### config.mk
export PLATFORM = asap7
export DESIGN_NAME = addsub_serial
export DESIGN_NICKNAME = d
export VERILOG_FILES = /design/src/rtl/addsub_serial.sv
export SDC_FILE = /design/constraint.sdc
export NUM_CORES = 2
export LEC_CHECK = 0
export ABC_AREA = 1
export BUFFER_PORTS_ARGS = -buffer_cell BUFx2_ASAP7_75t_R
export CAP_MARGIN = 20
export CORE_MARGIN = 1
export CORE_UTILIZATION = 60
export CORNER = BC
export CTS_CLUSTER_SIZE = 16
export DETAILED_ROUTE_END_ITERATION = 12
export HOLD_SLACK_MARGIN = 8.0
export PLACE_DENSITY = 0.83
export SLEW_MARGIN = 0
export SYNTH_ARGS = -nofsm -noshare
export SYNTH_HDL_FRONTEND = slang
export SYNTH_SLANG_ARGS = --single-unit
### constraint.sdc
# times in ps, capacitances in fF
create_clock -name clk -period 570 [get_ports clk]
set_clock_uncertainty 10 [all_clocks]
set_input_delay 28.5 -clock clk [delete_from_list [all_inputs] [get_ports clk]]
set_output_delay 28.5 -clock clk [all_outputs]
set_load 1 [all_outputs]
### src/rtl/addsub_serial.sv
// Limb-serial SIZE-bit adder/subtractor with registered carry and busy/done handshake.
// Define ADDSUB_MOD_EN to add a second limb-serial pass that folds the result into [0, MODULUS).
module addsub_serial #(
  parameter int SIZE = 448,
  parameter int LIMB = 64
`ifdef ADDSUB_MOD_EN
  ,
  parameter logic [SIZE-1:0] MODULUS = SIZE'(448'hFFFFFFFF_FFFFFFFF_FFFFFFFF_FFFFFFFF_FFFFFFFF_FFFFFFFF_FFFFFFFE_FFFFFFFF_FFFFFFFF_FFFFFFFF_FFFFFFFF_FFFFFFFF_FFFFFFFF_FFFFFFFF)
`endif
) (
  input  logic            clk,
  input  logic            rst,
  input  logic            start,
  input  logic            op,
  input  logic [SIZE-1:0] a,
  input  logic [SIZE-1:0] b,
  output logic [SIZE:0]   result,
  output logic            done,
  output logic            busy
);

  localparam int NUM_LIMBS = (SIZE + LIMB - 1) / LIMB;
  localparam int TW = NUM_LIMBS * LIMB;
  localparam int IW = $clog2(NUM_LIMBS + 1);

`ifdef ADDSUB_MOD_EN
  localparam logic [SIZE-1:0] MOD_INV = ~MODULUS;
  typedef enum logic [1:0] {IDLE, RUN, CORR, DONE} state_t;
`else
  typedef enum logic [1:0] {IDLE, RUN, DONE} state_t;
`endif

  state_t          state;
  logic [TW-1:0]   a_reg;
  logic [TW-1:0]   b_reg;
  logic [TW-1:0]   sum_reg;
  logic            carry;
  logic            op_reg;
  logic [IW-1:0]   idx;
`ifdef ADDSUB_MOD_EN
  logic            fix;
  logic            take_t;
`endif

  logic [SIZE-1:0] b_inv;
  logic [LIMB:0]   limb_sum;
  logic [TW-1:0]   sum_next;
  logic [TW:0]     full;
  logic            last;
  int              base;

  // One limb of the shared adder; full is the whole padded sum including this limb.
  always_comb begin
    b_inv    = ~b;
    base     = int'(idx) * LIMB;
    limb_sum = {1'b0, a_reg[base +: LIMB]} + {1'b0, b_reg[base +: LIMB]} + {{LIMB{1'b0}}, carry};
    sum_next = sum_reg;
    sum_next[base +: LIMB] = limb_sum[LIMB-1:0];
    full     = {limb_sum[LIMB], sum_next};
    last     = (idx == IW'(NUM_LIMBS - 1));
`ifdef ADDSUB_MOD_EN
    take_t   = op_reg ? fix : (fix | full[SIZE]);
`endif
  end

  always_ff @(posedge clk or negedge rst) begin
    if (!rst) begin
      state   <= IDLE;
      result  <= '0;
      done    <= 1'b0;
      busy    <= 1'b0;
      a_reg   <= '0;
      b_reg   <= '0;
      sum_reg <= '0;
      carry   <= 1'b0;
      op_reg  <= 1'b0;
      idx     <= '0;
`ifdef ADDSUB_MOD_EN
      fix     <= 1'b0;
`endif
    end else begin
      done <= 1'b0;
      case (state)
        IDLE, DONE: begin
          if (start) begin
            op_reg <= op;
            a_reg  <= TW'(a);
            b_reg  <= op ? TW'(b_inv) : TW'(b);
            carry  <= op;
            idx    <= '0;
            busy   <= 1'b1;
            state  <= RUN;
          end else begin
            busy  <= 1'b0;
            state <= IDLE;
          end
        end
        RUN: begin
          sum_reg <= sum_next;
          carry   <= limb_sum[LIMB];
          idx     <= idx + 1'b1;
          if (last) begin
`ifdef ADDSUB_MOD_EN
            // Reuse the adder: add subtracts MODULUS (+~M+1), sub adds MODULUS back.
            a_reg <= TW'(sum_next[SIZE-1:0]);
            b_reg <= op_reg ? TW'(MODULUS) : TW'(MOD_INV);
            carry <= ~op_reg;
            idx   <= '0;
            fix   <= op_reg ? ~full[SIZE] : full[SIZE];
            state <= CORR;
`else
            result <= op_reg ? {~full[SIZE], full[SIZE-1:0]} : full[SIZE:0];
            done   <= 1'b1;
            busy   <= 1'b0;
            state  <= DONE;
`endif
          end
        end
`ifdef ADDSUB_MOD_EN
        CORR: begin
          sum_reg <= sum_next;
          carry   <= limb_sum[LIMB];
          idx     <= idx + 1'b1;
          if (last) begin
            result <= {1'b0, take_t ? full[SIZE-1:0] : a_reg[SIZE-1:0]};
            done   <= 1'b1;
            busy   <= 1'b0;
            state  <= DONE;
          end
        end
`endif
        default: state <= IDLE;
      endcase
    end
  end

endmodule
Word level (Yosys, flattened, before mapping)
Index checks and enable logic that the tools add are counted.
- word-level logic and storage cells: 47
- register bits: 1802
- muxes and demuxes: 15
- equality and inequality tests: 5
- shift operators: 4
- bitwise logic cells: 2
- $add $sub $neg: 4
- reductions and logical operators: 7
- operators with widths (kind ; count):
    448-bit by 10-bit indexed part select with 64-bit output ; 2
    449-bit two-way mux ; 1
    448-bit bitwise mux ; 1
    448-bit two-way mux ; 1
    448-bit NOT ; 1
    64-bit by 33-bit variable shift with 448-bit output, first input constant ; 1
    64-bit by 33-bit indexed part select with 448-bit output ; 1
    64-bit by 64-bit adder with 65-bit output ; 1
    65-bit by 1-bit adder with 65-bit output ; 1
    9-bit negation with 33-bit output ; 1
    2-bit AND reduction ; 4
    1-bit two-way mux ; 6
    3-bit one-hot mux with 2 select lines ; 1
    2-bit inequality test, second input constant ; 2
    1-bit one-hot mux with 2 select lines ; 2
    2-bit one-hot mux with 2 select lines ; 1
    3-bit by 1-bit adder with 3-bit output, second input constant ; 1
    3-bit == test, second input constant ; 1
    3-bit two-way mux ; 1
    2-bit by 1-bit == test with 1-bit output, second input constant ; 1
    2-bit == test, second input constant ; 1
    2-bit logical NOT ; 1
    2-bit two-way mux ; 1
    2-bit nonzero test ; 1
    2 further kinds ; 2

Longest topological paths before layout
- depth in word-level cells: 6
- gate-level depth with buffers: 25
- depth with buffers taken out: 21

Least setup slack after synthesis
No wires, ideal clock.
- path kind: reg2reg
- from: register idx[0]
- to: register result[28]
- library setup time: 15.2 ps
- stages on the path, launching flop included: 23
- arrival time: 456.8 ps
- buffers on the path: 4
- clock period less this slack: 482.0 ps
- slack: 88.0 ps
- path through: DFFASRHQNx1 BUFx6f INVx4 NAND2x2 NOR2x1 BUFx2 BUFx2 BUFx2 AO221x1 FAx1 INVx1 FAx1 INVx1 OAI21x1 OAI21x1 NAND3x1 NAND2x1 NAND2x2 NAND2x1 XOR2x2 NOR2x1 AO21x1 AOI21x1
- cells in the longest elaborated chain, start to end: 6
- elaborated cells on any way between the ends: 11
- classes of those cells: 3 x add/sub; 1 x eq/ne; 4 x shift; 2 x mux; 1 x reduce/logical
- RTL lines (item ; line ; text):
    from (decl) ; 39 ; logic [IW-1:0] idx;
    from (signal assigned) ; 101 ; idx <= idx + 1'b1;
    448-bit by 10-bit indexed part select with 64-bit output ; 56 ; limb_sum = {1'b0, a_reg[base +: LIMB]} + {1'b0, b_reg[base +: LIMB]} + {{LIMB{1'b0}}, carry};
    64-bit by 64-bit adder with 65-bit output ; 56 ;
    65-bit by 1-bit adder with 65-bit output ; 56 ;
    64-bit by 33-bit indexed part select with 448-bit output ; 58 ; sum_next[base +: LIMB] = limb_sum[LIMB-1:0];
    448-bit bitwise mux ; 58 ;
    449-bit two-way mux ; 112 ; result <= op_reg ? {~full[SIZE], full[SIZE-1:0]} : full[SIZE:0];
    to (signal assigned) ; 112 ;
    to (decl) ; 17 ; output logic [SIZE:0] result,
Parallel ways exist; a longest one is shown, timed or not.
A chain may end at the register's enable or synchronous reset.

Final worst setup path
- from: register idx[1]
- to: register sum_reg[366]
- cells in the longest elaborated chain, start to end: 5
- elaborated cells on any way between the ends: 8
- classes of those cells: 3 x add/sub; 4 x shift; 1 x mux
- RTL lines (item ; line ; text):
    448-bit by 10-bit indexed part select with 64-bit output ; 56 ;
    64-bit by 64-bit adder with 65-bit output ; 56 ;
    65-bit by 1-bit adder with 65-bit output ; 56 ;
    64-bit by 33-bit indexed part select with 448-bit output ; 58 ;
    448-bit bitwise mux * ; 58 ;
    to (signal assigned) ; 99 ; sum_reg <= sum_next;
    to (decl) ; 36 ; logic [TW-1:0] sum_reg;
Mark *: on every way between the ends. The rest lies on a longest branch, timed or not.

==> impl_metrics.yaml <==
status:
  status: "finished with violations"
  failed_checks: "slew limit, setup timing"
layout:
  antenna_cells: 0
  fillCellCount: 7273
  fin_util_pct: 82.3
  regArea_sq_um: 659
  layout.nets: 18900
  synthToLayoutAreaGrowth_pct: 36.6
  largest_register_ffs: 449
  multiInputGateArea_sq_um: 720
  drive_gt1_share_pct: 41.3
logic_synthesis:
  ys_seq_area_share_pct: 44.3
  syn_area_sq_um: 1490
  synthCells: 10700
  ys.flop_type: "DFFASRHQNx1"
  syn-mean-instance-area_sq_um: 0.139
  synth_area_leaders: "DFFASRHQNx1 (44%), NOR2x1 (12%), AO21x1 (7.9%)"
  ys_warn_count: 1
  synth_area_leader_cell: "DFFASRHQNx1"
  async_flop_share_pct: 100
  synth_top_area_share_pct: 44.3
  ys_seq_elements: 1738
  synth_cell_types: 38
min_path:
  min-delay-path-class: "in2reg"
  min_from: "a[171]"
floorplanning:
  core_area_sq_um: 2470
  initial_core_util_pct: 60.2
  die_w_um: 51.8
  die_area_sq_um: 2680
  die_h_um: 51.8
  num_rows: 184
  ioPinCount: 1351
critical_path:
  rr_startpoint: "idx[1]$_DFFE_PN0P_"
  path_class: "reg2reg"
  cp.arrival_ps: 677
  cp-end-kind: "flip-flop"
  cp-startpoint: "idx[1]$_DFFE_PN0P_"
  cp-start-kind: "flip-flop"
  cp.required_ps: 630
  worst-path-max-fanout: 57
sta:
  finalSetupViolations: 506
  setup_slack_ps: -47.4
  fmax_ghz: 1.62
  finalCritPeriodShare_pct: 108
  hold_ws_ps: 5.75
  setup_tns_ps: -8629
  relSlewSlack_pct: -66.0
  worstMarginPinSlew_ps: 531
  drv_slew: 265
  finalCriticalPeriod_ps: 617
  hold_viol: 0
clock_network:
  tritoncts: "done"
  ctsResizeCount: 0
  h-tree-depth: 3
  clock_latency_ps: 103
  cts_buffer_depth: 3
  clock_sinks: 1738
  cts_root_buf: "BUFx16f"
  cts_buffers: 118
  clk_pin_slew_ps: 20
global_routing:
  grt_max_degree: 149
  grt_usage_pct: 23.0
  grt_pass1_wl_um: 74600
  grt_pass1_vias: 119000
  overflow: 0
power_and_ir_drop:
  combPwrFrac_pct: 63.6
  power.switching_mw: 19.1
  switching_share_pct: 48.4
  internal_power_mw: 20.3
  p_seq_share_pct: 24.6
  p_clk_share_pct: 11.9
  peakVddDrop_mv: 12.2
  p_leak_nw: 1050
  cellPowerDensity_nw_per_um2: 19400
flow_run:
  drv_cap: 0
placement:
  gp_congestion: 0.637
  numPortBuffers: 1350
  dp_hpwl_um: 33200
drt:
  firstDrtPassIters: 6
  drc: 0
  drt_iter0_drc: 6540
  viasPerCell: 8.49
  vias: 157000
  routed_wl_um: 67900
  routedWlPerCell_um: 3.67
  antenna_left: 0
==> synthesized netlist by cell type, types with 17 or more instances <==
cell / instances
OA21x2: 181
AND2x2: 257
INVx1: 1204
OR2x2: 97
AND3x1: 207
NOR2x2: 26
OAI22x1: 37
BUFx6f: 31
XNOR2x2: 36
OAI21x1: 489
AOI21x1: 977
AO21x1: 1341
BUFx2: 548
AO22x1: 40
NAND2x1: 551
BUFx3: 76
DFFASRHQNx1: 1738
NAND2x2: 21
AOI22x1: 98
OR4x1: 17
NOR2x1: 2117
XOR2x2: 515
BUFx4f: 19
NAND3x1: 30
==> power groups by stage <==
stage                     combinational, mW  clock, mW  sequential, mW
after floorplan                        17.1          0            9.21
after global placement                 21.0          0            9.39
after detailed placement               21.2          0            9.42
after CTS                              22.8       4.51            9.34
after global routing                   25.2       4.71            9.68
final                                  25.1       4.67            9.69
==> logic make-up after synthesis <==
logic type | share of synthesized area (%)
compound gates | 22.4
xor+xnor | 5.95
fa+ha+maj | 0.0274
buf+inv | 7.45
flops | 44.3
other cells | 0.00294
simple gates | 20.0
==> worst paths after layout <==
kind	endpoint	slack [ps]	cells past startpoint
max in group asynchronous	sum_reg[343]$_DFFE_PN0P_	337	6
min in group asynchronous	result[152]$_DFFE_PN0P_	30	5
max reg2reg	sum_reg[366]$_DFFE_PN0P_	-47	18
max	sum_reg[366]$_DFFE_PN0P_	-47	18
min reg2reg	result[424]$_DFFE_PN0P_	31	1
min	a_reg[171]$_DFFE_PN0P_	6	8
==> layer usage <==
layer / routed length, um / track usage, %
M5: 9290 / 11.6
M6: 556 / 0.293
M7: 581 / 0.599
M3: 29900 / 45.8
M4: 13900 / 10.4
M2: 13700 / 45.8
==> cell type report <==
| cell class | instances | area share, % |
|---|---|---|
| Clock buffer | 123 | 2.58 |
| Clock inverter | 4 | 0.0796 |
| Inverter | 1220 | 2.65 |
| Multi-Input combinational cell | 7055 | 35.4 |
| Sequential cell | 1738 | 32.4 |
| Tap cell | 461 | 0.661 |
| Tie cell | 1738 | 3.74 |
| Timing Repair Buffer | 6155 | 22.5 |
==> repair_timing <==
item / in CTS / in global routing
hold endpoints to repair: 1480 / 826
setup buffers: 0 / 0
hold buffers: 2778 / 1832
==> through the flow <==
stage | total power [mW] | cell area (sq um) | setup slack (ps) | instances
final | 39.4 | 2030 | -47.4 | 18500
after floorplan | 26.3 | 1560 | 88.0 | 12500
after detailed placement | 30.7 | 1640 | 50.5 | 13800
after CTS | 36.7 | 1900 | 43.8 | 16700
after global routing | 39.6 | 2030 | -27.4 | 18500
after global placement | 30.4 | 1640 | 51.9 | 13800
==> placed cells by master, fill, tap and decap left out, types with 2 or more instances in the layout <==
cell type,n
NAND2x2,21
OR4x1,17
NAND2x1,551
NOR2x1,2109
AO21x1,1341
BUFx24,114
BUFx3,112
XOR2x2,515
CKINVDCx20,2
NOR2x2,34
NOR3x1,5
BUFx6f,79
DFFASRHQNx1,1738
INVx3,6
OR2x2,97
INVx2,13
AO22x1,40
NAND3x1,30
AO221x1,3
OAI21x1,489
AOI22x1,98
AND3x1,206
AND2x4,3
BUFx16f,12
XNOR2x2,36
OAI22x1,37
INVx1,1200
TIEHIx1,1738
OA21x2,181
BUFx8,3
FAx1,2
AND2x2,256
AOI211x1,3
AOI21x1,977
BUFx2,5957
==> critical path: stages, from the launching register on <==
cell and delay [ps]:
DFFASRHQNx1 65, BUFx3 35, BUFx6f 29, OAI21x1 37, AOI21x1 15, NOR2x1 30
NOR2x1 27, INVx1 18, NAND2x1 23, NOR2x1 13, NAND2x1 16, NOR2x1 16
NAND2x1 13, AOI21x1 11, OAI21x1 21, NAND3x1 10, NAND2x1 43, AOI21x1 23
AOI21x1 16
Power figures use the tool's default switching activity.
